[src/rtl/pipe_pkg.sv]
// Shared pipeline constants: control-field width, control bit layout, per-boundary payload widths.
// No logic; imported by every pipe stage register.
package pipe_pkg;

  localparam int PIPE_CTRL_W = 23;

  // Control field layout, LSB first.
  localparam int ALU_OP_LSB         = 0;   // 4 bits
  localparam int BRANCH_JUMP_OP_LSB = 4;   // 3 bits
  localparam int EXT_OP_LSB         = 7;   // 2 bits
  localparam int DST_REG_LSB        = 9;   // 2 bits
  localparam int PC_SRC_LSB         = 11;  // 2 bits
  localparam int ALU_SRC_BIT        = 13;
  localparam int EXT_SIGN_BIT       = 14;
  localparam int REG_WRITE_BIT      = 15;
  localparam int MEM_READ_BIT       = 16;
  localparam int MEM_WRITE_BIT      = 17;
  localparam int JAL_BIT            = 18;
  localparam int MEM_REG_BIT        = 19;
  localparam int MEM_EN_BIT         = 20;
  localparam int EXCP_LSB           = 21;  // 2 bits

  // Payload widths for each pipeline boundary.
  localparam int IF_ID_DATA_W   = 32;
  localparam int ID_EX_DATA_W   = 72;
  localparam int EX_MEM_DATA_W  = 56;
  localparam int MEM_WB_DATA_W  = 40;

endpackage

[src/rtl/pipe_entry.sv]
// One storage slot (valid + ctrl + data): 1-cycle load; clear/reset zero everything so an empty slot shows ctrl=0.
// No backpressure of its own; the owning stage decides when to load or clear.
module pipe_entry
  import pipe_pkg::*;
#(
  parameter int CTRL_W = PIPE_CTRL_W,
  parameter int DATA_W = ID_EX_DATA_W
) (
  input  logic              clk,
  input  logic              rst,
  input  logic              load,
  input  logic              clear,
  input  logic [CTRL_W-1:0] load_ctrl,
  input  logic [DATA_W-1:0] load_data,
  output logic              valid,
  output logic [CTRL_W-1:0] ctrl,
  output logic [DATA_W-1:0] data
);

  always_ff @(posedge clk) begin
    if (rst || clear) begin
      valid <= 1'b0;
      ctrl  <= '0;
      data  <= '0;
    end else if (load) begin
      valid <= 1'b1;
      ctrl  <= load_ctrl;
      data  <= load_data;
    end
  end

endmodule

[src/rtl/pipe_stage_reg.sv]
// Pipeline boundary register, 1-cycle latency, valid/ready with flush; PIPE_STAGE_SKID_EN adds a skid slot so
// in_ready is a flop (!skid_valid), otherwise in_ready = !out_valid | out_ready combinationally.
module pipe_stage_reg
  import pipe_pkg::*;
#(
  parameter int CTRL_W = PIPE_CTRL_W,
  parameter int DATA_W = ID_EX_DATA_W
) (
  input  logic              clk,
  input  logic              rst,
  input  logic              in_valid,
  output logic              in_ready,
  input  logic [CTRL_W-1:0] in_ctrl,
  input  logic [DATA_W-1:0] in_data,
  input  logic              flush,
  output logic              out_valid,
  input  logic              out_ready,
  output logic [CTRL_W-1:0] out_ctrl,
  output logic [DATA_W-1:0] out_data,
  output logic [1:0]        count
);

  logic              accept;
  logic              drain;
  logic              main_valid;
  logic              main_load;
  logic              main_clear;
  logic [CTRL_W-1:0] main_ctrl;
  logic [DATA_W-1:0] main_data;
  logic [CTRL_W-1:0] main_ctrl_in;
  logic [DATA_W-1:0] main_data_in;

  assign accept = in_valid & in_ready;
  assign drain  = main_valid & out_ready;

`ifdef PIPE_STAGE_SKID_EN
  logic              skid_valid;
  logic              skid_load;
  logic              skid_clear;
  logic [CTRL_W-1:0] skid_ctrl;
  logic [DATA_W-1:0] skid_data;

  assign in_ready = !skid_valid;

  // in_ready is low while skid is full, so a refill from skid never races a new accept.
  assign main_load    = (accept & (!main_valid | drain)) | (drain & skid_valid);
  assign main_clear   = flush | (drain & !accept & !skid_valid);
  assign main_ctrl_in = skid_valid ? skid_ctrl : in_ctrl;
  assign main_data_in = skid_valid ? skid_data : in_data;

  assign skid_load  = accept & main_valid & !drain;
  assign skid_clear = flush | (drain & skid_valid);

  pipe_entry #(.CTRL_W(CTRL_W), .DATA_W(DATA_W)) u_skid (
    .clk       (clk),
    .rst       (rst),
    .load      (skid_load),
    .clear     (skid_clear),
    .load_ctrl (in_ctrl),
    .load_data (in_data),
    .valid     (skid_valid),
    .ctrl      (skid_ctrl),
    .data      (skid_data)
  );

  assign count = {1'b0, main_valid} + {1'b0, skid_valid};
`else
  assign in_ready = !main_valid | out_ready;

  assign main_load    = accept;
  assign main_clear   = flush | (drain & !accept);
  assign main_ctrl_in = in_ctrl;
  assign main_data_in = in_data;

  assign count = {1'b0, main_valid};
`endif

  pipe_entry #(.CTRL_W(CTRL_W), .DATA_W(DATA_W)) u_main (
    .clk       (clk),
    .rst       (rst),
    .load      (main_load),
    .clear     (main_clear),
    .load_ctrl (main_ctrl_in),
    .load_data (main_data_in),
    .valid     (main_valid),
    .ctrl      (main_ctrl),
    .data      (main_data)
  );

  assign out_valid = main_valid;
  assign out_ctrl  = main_ctrl;
  assign out_data  = main_data;

endmodule

[config.mk]
export PLATFORM = ihp-sg13g2
export DESIGN_NAME = pipe_stage_reg
export DESIGN_NICKNAME = d
export VERILOG_FILES = /design/src/rtl/pipe_pkg.sv /design/src/rtl/pipe_entry.sv /design/src/rtl/pipe_stage_reg.sv
export SDC_FILE = /design/constraint.sdc
export NUM_CORES = 1
export LEC_CHECK = 0
export BUFFER_PORTS_ARGS = -buffer_cell sg13g2_buf_2
export CAP_MARGIN = 20
export CORE_ASPECT_RATIO = 0.7
export CORE_MARGIN = 20
export CORE_UTILIZATION = 53
export CTS_CLUSTER_DIAMETER = 200
export DETAILED_ROUTE_END_ITERATION = 10
export GPL_TIMING_DRIVEN = 0
export PLACE_DENSITY = 0.9
export SYNTH_ARGS = -nofsm -noshare
export SYNTH_HDL_FRONTEND = slang
export SYNTH_SLANG_ARGS = --single-unit
[constraint.sdc]
create_clock -name clk -period 1.65 [get_ports clk]
set_input_delay 0.33 -clock clk [delete_from_list [all_inputs] [get_ports clk]]
set_output_delay 0.33 -clock clk [all_outputs]
set_load 0.01 [all_outputs]
# [Yosys cells after proc, flatten, opt, wreduce, memory -nomap -nowiden]
# Index checks and enable logic that the tools add are counted.
# Widths: inputs -> output; s select.
[op_classes] reduce_logical=3 add_sub_neg=0 n_mul=0 bitwise=5 mux=0 shifts=0 n_div=0 n_eq_ne=0 magnitude_cmp=0
[op_table] op="$and 1x1->1" count=3
[op_table] op="$logic_not 1->1" count=2
[op_table] op="$or 1x1->1" count=2
[op_table] op="$logic_or 1x1->1" count=1
[totals] mem_bits_ro=0 out_inout_bits=99 ram_bits=0 latchBits=0 register_bits=96 wordCells=11 in_bits=100 memories=0

# [Depth between registers and ports, before layout]
# Gate-level depths: netlist of run 1.
[logic_depth] ltp_word=7 ltp_mapped=7 mapped_depth_nobuf=4

# [Hierarchy]
# Synthesis of run 1 repeated with hierarchy kept, for this count alone.
[hier_totals] cells_unflattened=424 hier_area_um2=7914.4
[modules_own_cells] module="pipe_entry" instances=1 seq_area_each_um2=4702.9 cells_each=417 area_per_inst_um2=7847.3
[modules_own_cells] module="pipe_stage_reg" instances=1 seq_area_each_um2=0.0 cells_each=7 area_per_inst_um2=67.1

# [Least setup slack after synthesis of run 1]
# No wires, ideal clock.
[synth_timing] path_type="in2reg" startpoint="input port in_valid" endpoint="register u_main.data[35]" arrival_time_ns=0.827 path_slack_ns=0.700 cell_stages=6 setup_time_ns=0.123 path_buffers=3 required_ns=1.527 cell_sequence="buf_8 > nand3b_1 > nand2_1 > buf_4 > buf_4 > a21oi_1"
[synth_via] elab_chain_len=5
[synth_lines] item="start: declaration" line_no="pipe_stage_reg.sv:11" text="input logic in_valid,"
[synth_lines] item="$and 1x1->1 (*)" line_no="pipe_stage_reg.sv:33" text="assign accept = in_valid & in_ready;"
[synth_lines] item="$logic_not 1->1" line_no="pipe_stage_reg.sv:71" text="assign main_clear = flush | (drain & !accept);"
[synth_lines] item="$and 1x1->1" line_no="pipe_stage_reg.sv:71"
[synth_lines] item="$or 1x1->1" line_no="pipe_stage_reg.sv:71"
[synth_lines] item="$logic_or 1x1->1" line_no="pipe_entry.sv:21" text="if (rst || clear) begin"
[synth_lines] item="end signal: assignment" line_no="pipe_entry.sv:28" text="data <= load_data;"
[synth_lines] item="end: declaration" line_no="pipe_entry.sv:17" text="output logic [DATA_W-1:0] data"
# Every way passes the cells marked *; elsewhere a longest branch is shown, timed or not.
# A chain may end at the register's enable or synchronous reset.

# [Worst setup path after layout of run 1]
[layout_timing] startpoint="register u_main.valid" endpoint="output port in_ready"
[layout_via] elab_chain_len=2
[layout_lines] item="start: declaration" line_no="pipe_entry.sv:15" text="output logic valid,"
[layout_lines] item="start signal: assignment" line_no="pipe_entry.sv:22" text="valid <= 1'b0;"
[layout_lines] item="start signal: assignment" line_no="pipe_entry.sv:26" text="valid <= 1'b1;"
[layout_lines] item="$logic_not 1->1" line_no="pipe_stage_reg.sv:68" text="assign in_ready = !main_valid | out_ready;"
[layout_lines] item="$or 1x1->1" line_no="pipe_stage_reg.sv:68"
[layout_lines] item="end: declaration" line_no="pipe_stage_reg.sv:12" text="output logic in_ready,"
# No other way between the ends.

==> results of run 1 <==
==> cell type report <==
class | count | area share, %
Buffer | 54 | 4.715
Tie cell | 97 | 6.118
Clock buffer | 17 | 6.512
Multi-Input combinational cell | 291 | 22.96
Sequential cell | 96 | 40.87
Timing Repair Buffer | 246 | 18.61
Inverter | 2 | 0.2208
==> per-stage QoR <==
step	std cells	power (W)	worst slack (ps)	util, %	hold slack, ps
3_5_place_dp	786	0.003686	137.5	75.01	297.6
2_1_floorplan	540	0.003473	699.6	-	307.4
4_1_cts	803	0.005817	203.6	80.24	196.0
6_report	803	0.005810	221.2	80.24	213.1
5_1_grt	803	0.005938	139.9	80.24	196.3
3_3_place_gp	736	0.003648	505.3	72.48	290.2
==> report_power, final <==
group / switching (W) / total [W] / internal, W
combinational: 0.000235 / 0.000409 / 0.000173
clock: 0.000690 / 0.00214 / 0.00145
sequential: 0.0000249 / 0.00326 / 0.00324
total: 0.000950 / 0.00581 / 0.00486
==> sequential cells by signal (all words and copies together) (netlist names) <==
signal and cells:
u_main.ctrl 23, u_main.data 72, u_main.valid 1
==> per-layer routing <==
metal	vias up	GRT usage, %	share of wire [%]
Metal2	2131	28.88	54
Metal5	-	0	0.031
Metal4	2	0.05191	2.9
Metal1	2291	-	-
Metal3	131	17.23	43
==> cell families after synthesis <==
group | synth area share [%]
AOI/OAI and AO/OA | 21.74
buffers and inverters | 7.164
and+or+nand+nor | 11.58
other | 0.1831
DFF | 59.33
==> worst max-delay path: cells and delay by family (launching register included) <==
kind,cells,cell delay (ps)
buffers and inverters,5,470
flip-flops,1,210
AND/OR/NAND/NOR,1,140
==> path summary, 6_finish.rpt <==
path / start / end / slack, ps / cells after the start
setup reg to reg: u_main.valid / u_main.data[54] / 280 / 8
hold / removal: in_data[35] / u_main.data[35] / 210 / 3
setup / recovery: u_main.valid / in_ready / 220 / 6
hold reg to reg: u_main.data[38] / u_main.data[38] / 300 / 2
==> placed cells by master, fill, tap and decap left out <==
cell type / netlist / layout
sg13g2_nand3b_1: 1 / 1
sg13g2_nor2_1: 1 / 1
sg13g2_buf_1: 21 / 71
sg13g2_inv_8: 1 / 1
sg13g2_o21ai_1: 95 / 95
sg13g2_buf_8: 4 / 5
sg13g2_a21oi_1: 95 / 95
sg13g2_nand2_1: 2 / 2
sg13g2_nand3_1: 95 / 95
sg13g2_tielo: 1 / 1
sg13g2_inv_2: 1 / 1
sg13g2_buf_2: 23 / 219
sg13g2_tiehi: 1 / 96
sg13g2_dfrbpq_1: 96 / 96
sg13g2_buf_16: 0 / 16
sg13g2_and2_1: 1 / 1
sg13g2_nor2b_2: 1 / 1
sg13g2_buf_4: 6 / 6
==> summary by stage, run 1 <==
Place
The congestion estimate from routability-driven global placement came to 0.5803. The detailed-placement wirelength estimate is between 15000 and 20000 um. In this run the tool buffered the top-level ports with about 200 buffer cells. In this run the cell area measured after placement is around 0.011 mm2.

Critical path
The worst setup path is captured at an output port. The critical setup path kind is reg -> out. The signal on the critical path passes through nor2b_2 > buf_8 > inv_8 > buf_2 > buf_1 > buf_2. The required time at the endpoint of the critical path is between 1000 and 1500 ps.

The kind of launch point of the worst setup path is a flip-flop. The slowest cell on the critical path is sg13g2_dfrbpq_1. The most frequent cell on the critical path is sg13g2_buf_2. For the worst setup path, the data arrival time is between 1000 and 1500 ps.

In this run the worst path has a maximum fanout of 8. The largest single stage delay on the critical path is ~210 ps.

Synthesis
The cell type with the largest total area after synthesis is sg13g2_dfrbpq_1. Summed over its instances, the top area cell type makes up between 50 and 60% of the synthesized netlist area. Synthesis produced a netlist whose cell count is about 450. The number of warnings issued by yosys is 1. For this run, the leading register cell type out of synthesis is sg13g2_dfrbpq_1. In this run, distinct cell masters in the synthesized netlist total 17. Ranked by instance count, the synthesized netlist is headed by sg13g2_dfrbpq_1, sg13g2_a21oi_1, sg13g2_nand3_1, sg13g2_o21ai_1, sg13g2_buf_2. A synthesized cell averages between 15 and 20 um2. For this run, the register share of the synthesized area comes to between 50% and 60%. Ranked by total cell area, the synthesized netlist is headed by sg13g2_dfrbpq_1, sg13g2_a21oi_1, sg13g2_nand3_1. Synthesis inferred 96 register bits. The most frequent cell after synthesis is sg13g2_dfrbpq_1.

The post-synthesis cell area is 0.007927 mm2.

Clocking
The number of buffers on the longest clock path is 2. The clock insertion delay at the later pin of the skew report is ~290 ps. The count of clock tree sinks is 96. The post-CTS setup-driven buffer insertion count is 0. In this run, CTS created clock tree buffers numbering 17.

TritonCTS built the clock tree. Hold repair after CTS inserted 0 buffers. CTS placed an instance of sg13g2_buf_8 at the clock tree root. The maximum level of the CTS H-tree is 4. Once the clock tree was built, the resizer swapped 0 gates to a different size.

Clock-pin slew was measured on the worst setup and hold paths at around 30 ps.

Die
The flow inserted 0 tap cells. The floorplan has 26 rows. The floorplan step defined a die boundary enclosing approximately 0.026 mm2.

After floorplanning, the core was sized to cover 0.01434 mm2. In this run the count of I/O pins placed on the die edge is slightly below 200. The width of the die is 186.2 um. The overall die height is 142.3 um. The effective utilization at floorplan is approximately 55%.

Detailed routing
After detailed routing, the Metal4 layer carries approximately 650 um of wire. The post-detailed-route via-to-cell ratio is ~5.7. Summed over all nets, wire length on Metal3 after detailed routing comes to approximately 9700 um.

After detailed routing, the average wire length per cell comes to roughly 28 um. The sum of routed wire length over all layers is 22530 um. For this block, the initial DRC count from the detailed router was between 200 and 300. The remaining design rule violation count is 0. The total number of vias is ~4600. The Metal2 wire length is 12140 um. The number of nets still failing antenna checks after routing is 0.

The total iterations of the first detailed-routing run is 4.

STA
Setup repair after global routing left no endpoint under its margin. The number of max-fanout violations in the final report is 1. The actual slew at the worst max-slew pin is ~210 ps. Measured against its own limit, the worst slew margin works out to around 90%. The number of pins exceeding their max-slew limit in the final report came to 0. The final count of negative-setup-slack endpoints is 0.

The ratio of final minimum period to clock period is about 87%. The maximum frequency from static timing analysis is around 700 MHz. The worst path in the final design needs a cycle of 1429 ps, including I/O delays and setup.

The hold violation total from the final report is 0. The final clock skew is 6.033 ps. The final-layout setup total negative slack is 0 ps.

Global route
The number of global-route vias before repair is 4665. The global-route wire length before repair is ~33000 um. Global routing finished with a remaining overflow of 0. The largest net degree at the start of global routing is 17. The initial antenna violation count was 0. Global routing used between 10% and 20% of the available tracks.

Power and ir drop
For this design the static power due to leakage is 264.1 nW. The maximum vdd ir drop is roughly 4.4 mV. The power per unit of standard cell area is roughly 500 mW/mm2.

Flow run
The tool flagged a number of max-cap violations equal to 0.

Final layout
The sequential cells in the finished layout cover a total of roughly 0.0047 mm2. The footprint of the multi-input gates is 0.002642 mm2. The diode insertion count for antenna repair is 0. In the final layout, the share of cells above drive strength 1 is a little under a third. The net count reported at finish is between 900 and 1000. The area growth from synthesis to layout is 45.16%.

The filler cells instantiated in the layout total 601. Summing all non-filler instances in the final layout gives an area of around 0.012 mm2.

Status
The checks that failed: fanout limit. The run finished, with violations left.

Hold path
The min-delay analysis places its worst path in the category in -> reg.
No activity file was read; power rests on OpenSTA's default activity.
==> inputs of run 2 (changes only) <==
Settings changed: BUFFER_PORTS_ARGS -buffer_cell sg13g2_buf_2 to unset, CORE_UTILIZATION 53 to 66, DONT_BUFFER_PORTS set to 1.
==> summary by stage, run 2 (synthesized netlist as in run 1, its figures left out) <==
Status
The flow ran to the end, but the final reports show violations. The final reports fail on fanout limit.

Detailed routing
The average routed wire per standard cell is between 30 and 40 um. The routed design uses slightly below 700 um of Metal4 wire. The number of nets still failing antenna checks after routing is 0.

The detailed router's first-iteration violation count is between 200 and 300. After detailed routing, the wire length on Metal2 is 10520 um. The routed layout has roughly 4000 vias. The routed design has 20590 um of wire. The total iterations of the first detailed-routing run is 4. After detailed routing, the number of remaining DRC violations is 0. The Metal3 routed wirelength is about 9400 um.

After detailed routing, the number of vias per cell comes to roughly 6.5.

Power and ir drop
The relative contribution of the clock network to total power is between 20% and 30%. Power comes to around 0.0048 W. In this run the static leakage power is roughly 180 nW. Cell internal power was estimated by the tool at slightly above 0.004 W. The share of power burned in combinational logic is 5.4%. Sequential cells account for about two thirds of the total power. In this run switching power makes up about 16% of total power. The reported net switching power is roughly 0.00078 W. The maximum vdd ir drop is between 7 and 8 mV. The power per unit of standard cell area is about 510 mW/mm2.

Global route
The first global-routing pass estimated a little over 30000 um of wire. The number of global-route vias before repair is around 3900. The final global-route overflow total is 0.

The total global-route track usage is ~12%. The largest net degree at the start of global routing is 17. The initial antenna violation count was 0.

Final layout
The diode insertion count for antenna repair is 0. The flip-flop count of the largest register after layout is 72. The largest registers in the layout are u_main.data (72), u_main.ctrl (23), u_main.valid (1). The net count of the finished layout is between 700 and 800. u_main.data holds more flip-flops than any other register. The share of cells above drive strength 1 is just under 9%.

Relative to the synthesized area, the layout overhead comes to 18.22%. The library cells used most frequently in the layout, excluding fill and tap cells, are sg13g2_dfrbpq_1, sg13g2_tiehi, sg13g2_nand3_1, sg13g2_o21ai_1, sg13g2_a21oi_1.

Clocking
The number of buffers on the longest clock path is 2. The number of gates resized after CTS is 0. The maximum level of the CTS H-tree is 4. The count of clock tree sinks is 96. The TritonCTS clock tree is built. CTS placed an instance of sg13g2_buf_4 at the clock tree root. The post-CTS setup-driven buffer insertion count is 0. TritonCTS created 17 clock buffers. The clock insertion delay at the later pin of the skew report is 330 ps. Clock-pin slew was measured on the worst setup and hold paths at 40 ps. The total of hold buffers inserted after clock tree synthesis is 0.

Critical path
Setup slack on the worst reg-to-reg path comes out at 240 ps. Together, buffers and inverters on the worst path number 5. The critical path goes through nor2b_2 > buf_8 > buf_8 > buf_1 > buf_2 > buf_1 > o21ai_1 > a21oi_1. The start of the worst register-to-register path is u_main.valid. The endpoint identified for the worst register-to-register timing path is u_main.ctrl[13]. The peak fanout along the critical path is 8. Broken down by cell family, the worst path's largest delay share belongs to buffers and inverters. For this design, the slowest cell found on the critical path is sg13g2_dfrbpq_1.

The start point of the critical path is u_main.valid. STA classifies the critical path startpoint as a flip-flop. For the worst setup path, the data required time is between 1500 and 2000 ps. Counting cells, the worst reg-to-reg path comes to 8. The category of the worst setup path capture point is a flip-flop. The arrival time at the worst endpoint is roughly 1600 ps.

The critical path is of the reg -> reg type. For this run, the slowest stage of the critical path takes approximately 240 ps.

STA
The hold violation total from the final report is 0. Measured against its own limit, the worst slew margin works out to about 92%. Setup violations remaining at the end of the flow were counted as 0. The worst path needs 1405 ps of the cycle, external delays included. The maximum frequency from static timing analysis is just over 700 MHz. Between clock sinks in the finished design, the worst skew comes to about 3.6 ps. Setup repair after global routing left no endpoint under its margin. For the pin with the worst max-slew slack, the measured transition is 207.5 ps.

The number of max-fanout violations in the final report is 1. The number of pins exceeding their max-slew limit in the final report is 0. The ratio of final minimum period to clock period is 85.17%. The final-layout setup total negative slack is 0 ps.

Die
Row generation in the floorplan step produced 23 rows. The die covers ~0.023 mm2. The number of ports placed on the die boundary is just under 200. For this configuration, the core starts out at a cell density of 69.84%.

In this run the standard cell core region covers about 0.011 mm2. In this run the vertical extent of the chip is roughly 130 um. The die is ~170 um wide. The well-tap cell count is 0.

Hold path
The endpoint of the worst hold path is u_main.data[65]. The tightest min-delay check is of the in -> reg type. In this run the most critical hold path is launched from in_data[65]. Along the worst hold path, the cell count comes to 2.

Place
Detailed placement ended at an HPWL of roughly 17000 um. The count of input and output buffers is 0. At the end of routability-driven placement, the weighted congestion stood at around 0.59.

Flow run
The number of max-cap violations is 0.
-- run 2: worst register-to-register path, stage delays in order, from the launching register on --
cell and delay (ps):
sg13g2_dfrbpq_1 240, sg13g2_nor2b_2 150, sg13g2_buf_8 100, sg13g2_buf_8 70
sg13g2_buf_1 180, sg13g2_buf_2 140, sg13g2_buf_1 190, sg13g2_o21ai_1 110
sg13g2_a21oi_1 100
-- run 2: worst max-delay path by stage --
| stage | end | slack, ps | cells past startpoint |
|---|---|---|---|
| 6_report | u_main.ctrl[13] | 240 | 8 |
| 3_3_place_gp | u_main.data[42] | 530 | 6 |
| 4_1_cts | u_main.data[55] | 240 | 9 |
| 2_1_floorplan | u_main.data[35] | 700 | 6 |
| 5_1_grt | u_main.data[36] | 150 | 8 |
| 3_5_place_dp | u_main.data[50] | 120 | 8 |
-- run 2: cell type report --
class	instances	area [um2]
Sequential cell	96	4703
Multi-Input combinational cell	291	2642
Fill cell	440	1980
Tie cell	97	704.0
Buffer	54	542.5
Clock buffer	17	391.9
Timing Repair Buffer	50	362.9
Inverter	2	25.40
-- run 2: through the flow --
stage	instances	hold WS [ps]	setup WS [ps]	instance area (um2)	util (%)
floorplan	540	307.4	699.6	8617	-
global placement	540	330.8	526.1	8617	75.91
detailed placement	590	335.1	123.4	8979	79.11
CTS	607	84.94	241.8	9371	82.56
global route	607	76.46	154.2	9371	82.56
finish	607	102.9	244.7	9371	82.56
-- run 2: per-layer routing --
layer	track usage [%]	share of wire (%)	up-vias
Metal1	-	-	1904
Metal2	29.94	51	1884
Metal3	19.99	46	132
Metal4	0	3.3	0
Metal5	0	0	-
-- run 2: power groups by stage --
| stage | Clock [W] | Sequential (W) | Combinational, W |
|---|---|---|---|
| 3_5_place_dp | 0 | 0.00332 | 0.000244 |
| 4_1_cts | 0.00129 | 0.00329 | 0.000247 |
| 6_report | 0.00128 | 0.00329 | 0.000259 |
| 2_1_floorplan | 0 | 0.00330 | 0.000173 |
| 5_1_grt | 0.00136 | 0.00329 | 0.000287 |
| 3_3_place_gp | 0 | 0.00332 | 0.000208 |
==> inputs of run 3 (changes only) <==
Settings changed: PLACE_DENSITY 0.9 to 0.89.
==> summary by stage, run 3 (synthesized netlist as in run 1, its figures left out) <==
Status
The flow ran to the end, but the final reports show violations. The final reports fail on fanout limit.

STA
The actual slew at the worst max-slew pin is about 210 ps. The clock arrives with approximately 2.8 ps of skew. The number of max-fanout violations in the final report is 1. The number of pins exceeding their max-slew limit in the final report came to 0. Derived from the worst setup path, the maximum achievable clock frequency is roughly 700 MHz. The final critical delay including setup and external delays is ~1400 ps. Hold is met by approximately 100 ps. Setup repair after global routing left no endpoint under its margin. The final-layout setup total negative slack is 0 ps.

The hold violation total from the final report came to 0. The final count of negative-setup-slack endpoints is 0. In this run the tightest slew margin relative to its limit is between 90 and 100%. Of the available clock period, the critical path in the final layout requires 84.06%.

Power and ir drop
Combinational logic is responsible for under 10% of the overall power. IR analysis of the VDD net gives a maximum drop of 4.578 mV. The clock network is responsible for a little over a quarter of the overall power. Power spread over the standard cell area amounts to ~500 mW/mm2. The share of total power dissipated in sequential elements is roughly two thirds. The design draws ~0.0048 W. Net switching is 15.98% of the power. The analysis attributes to net switching a power of around 0.00077 W. Summed over all cells, the static leakage comes to ~180 nW. The internal cell power is 0.004045 W.

Place
The detailed-placement wirelength estimate is between 15000 and 20000 um. Routability-driven placement finished with a final weighted congestion of approximately 0.6. The instance area after placement is between 0.008 and 0.009 mm2. The count of input and output buffers is 0.

Global route
The global routing's busiest layer is Metal2. The Metal3 track demand over resource is roughly 20%. The initial antenna violation count came to 0. Entering global routing, the biggest net connects 17 pins. The Metal4 usage is less than 1%. Global routing used about an eighth of the available tracks. The number of global-route vias before repair was ~4000.

The final global-route overflow total is 0. The global-route wire length before repair is around 29000 um. The Metal2 track demand over resource in global routing is between 20% and 30%.

Die
The overall die height is between 100 and 150 um. After floorplanning, the core was sized to cover ~0.011 mm2. The number of ports placed on the die boundary is 199. The flow inserted 0 tap cells. The die covers between 0.02 and 0.025 mm2.

The initial utilization of the core area, before any placement, comes to between 60% and 70%. The width of the die is between 150 and 200 um. The number of cell rows is 23.

Critical path
In this run the worst path has a maximum fanout of 8. Data arrives at the worst endpoint at ~1600 ps. The required time at the endpoint of the critical path is ~1900 ps. STA classifies the critical path endpoint as a flip-flop. The worst setup path is of the reg -> reg kind. STA classifies the critical path startpoint as a flip-flop.

Detailed routing
After detailed routing, the number of vias per cell comes to 6.270. The remaining design rule violation count is 0. The total number of vias is 3806. The average routed wire per standard cell is about 32 um. The routed design has around 19000 um of wire.

For this run, the detailed router's first-pass iteration total came to 4. The first routing iteration left 264 violations. The count of nets left with antenna violations once routing finished came out at 0.

Clocking
The root buffer cell is sg13g2_buf_4. Post-CTS timing repair inserted 0 buffers for setup. The clock insertion delay at the later pin of the skew report is 330 ps. The TritonCTS clock tree is built. Clock-pin slew was measured on the worst setup and hold paths at approximately 40 ps. The number of gates resized after CTS was 0.

CTS built an H-tree with a depth of 4. In this run, CTS created clock tree buffers numbering 17. The tree built by TritonCTS fans out to between 90 and 100 sinks.

The total of hold buffers inserted after clock tree synthesis is 0. The number of buffers on the longest clock path is 2.

Final layout
The share of cells above drive strength 1 is slightly below 9%. The core occupancy in the finished layout is approximately 83%. The net count reported at finish is ~710.

The diode insertion count for antenna repair is 0. From synthesis to final layout, the design area changed by 18.22%. In the final layout, flip-flops and latches occupy around 0.0047 mm2. The flip-flop count of the largest register after layout is between 70 and 80. The filler cell count in the final layout is 419. The final instance area is approximately 0.0094 mm2. The largest registers in the layout are u_main.data (72), u_main.ctrl (23), u_main.valid (1). In the layout the commonest cells are sg13g2_dfrbpq_1, sg13g2_tiehi, sg13g2_nand3_1, sg13g2_o21ai_1, sg13g2_a21oi_1. The register with the most flip-flops in the final layout is u_main.data. In the final layout, the multi-input gates occupy roughly 0.0026 mm2.

Flow run
Max-cap violations in this run came to 0.

Hold path
The path class of the tightest hold or removal check is in -> reg.
[run 3: cell counts in the layout (fill, tap and decap cells not counted)]
No cell type changed its count.
[run 3: path summary, 6_finish.rpt]
kind | start | endpoint | slack (ps) | cells after the start
max | u_main.valid | u_main.data[54] | 260 | 9
min | in_data[55] | u_main.data[55] | 100 | 2
max reg2reg | u_main.valid | u_main.data[54] | 260 | 9
min reg2reg | u_main.data[10] | u_main.data[10] | 340 | 2
[run 3: layout make-up]
cell class                 instances  share of cell area, %
sequential                        96                  50.18
multi-input combinational        291                  28.19
tie                               97                  7.512
buffer                            54                  5.789
clock buffer                      17                  4.182
timing repair buffer              50                  3.872
inverter                           2                 0.2711
[run 3: power groups by stage]
stage	clock network [W]	logic, W	registers (W)
floorplan	0	0.000173	0.00330
global placement	0	0.000208	0.00332
detailed placement	0	0.000240	0.00332
CTS	0.00129	0.000242	0.00329
global route	0.00137	0.000282	0.00329
finish	0.00128	0.000252	0.00328
[run 3: critical path, stage by stage (launching register included)]
cell and delay (ps):
sg13g2_dfrbpq_1 220, sg13g2_nor2b_2 110, sg13g2_buf_8 90, sg13g2_inv_8 30
sg13g2_buf_8 70, sg13g2_buf_1 190, sg13g2_buf_2 150, sg13g2_buf_1 180
sg13g2_nand3_1 130, sg13g2_a21oi_1 80
[run 3: through the flow]
stage	setup WS [ps]	cells
2_1_floorplan	699.6	540
3_3_place_gp	531.5	540
3_5_place_dp	145.8	590
4_1_cts	257.2	607
5_1_grt	158.4	607
6_report	263.0	607
[run 3: routing by layer]
| metal | wire (um) | up-vias | part of all wire (%) |
|---|---|---|---|
| Metal5 | 26 | - | 0.13 |
| Metal4 | 792 | 2 | 4.1 |
| Metal3 | 9175 | 115 | 47 |
| Metal2 | 9503 | 1792 | 49 |
| Metal1 | - | 1897 | - |
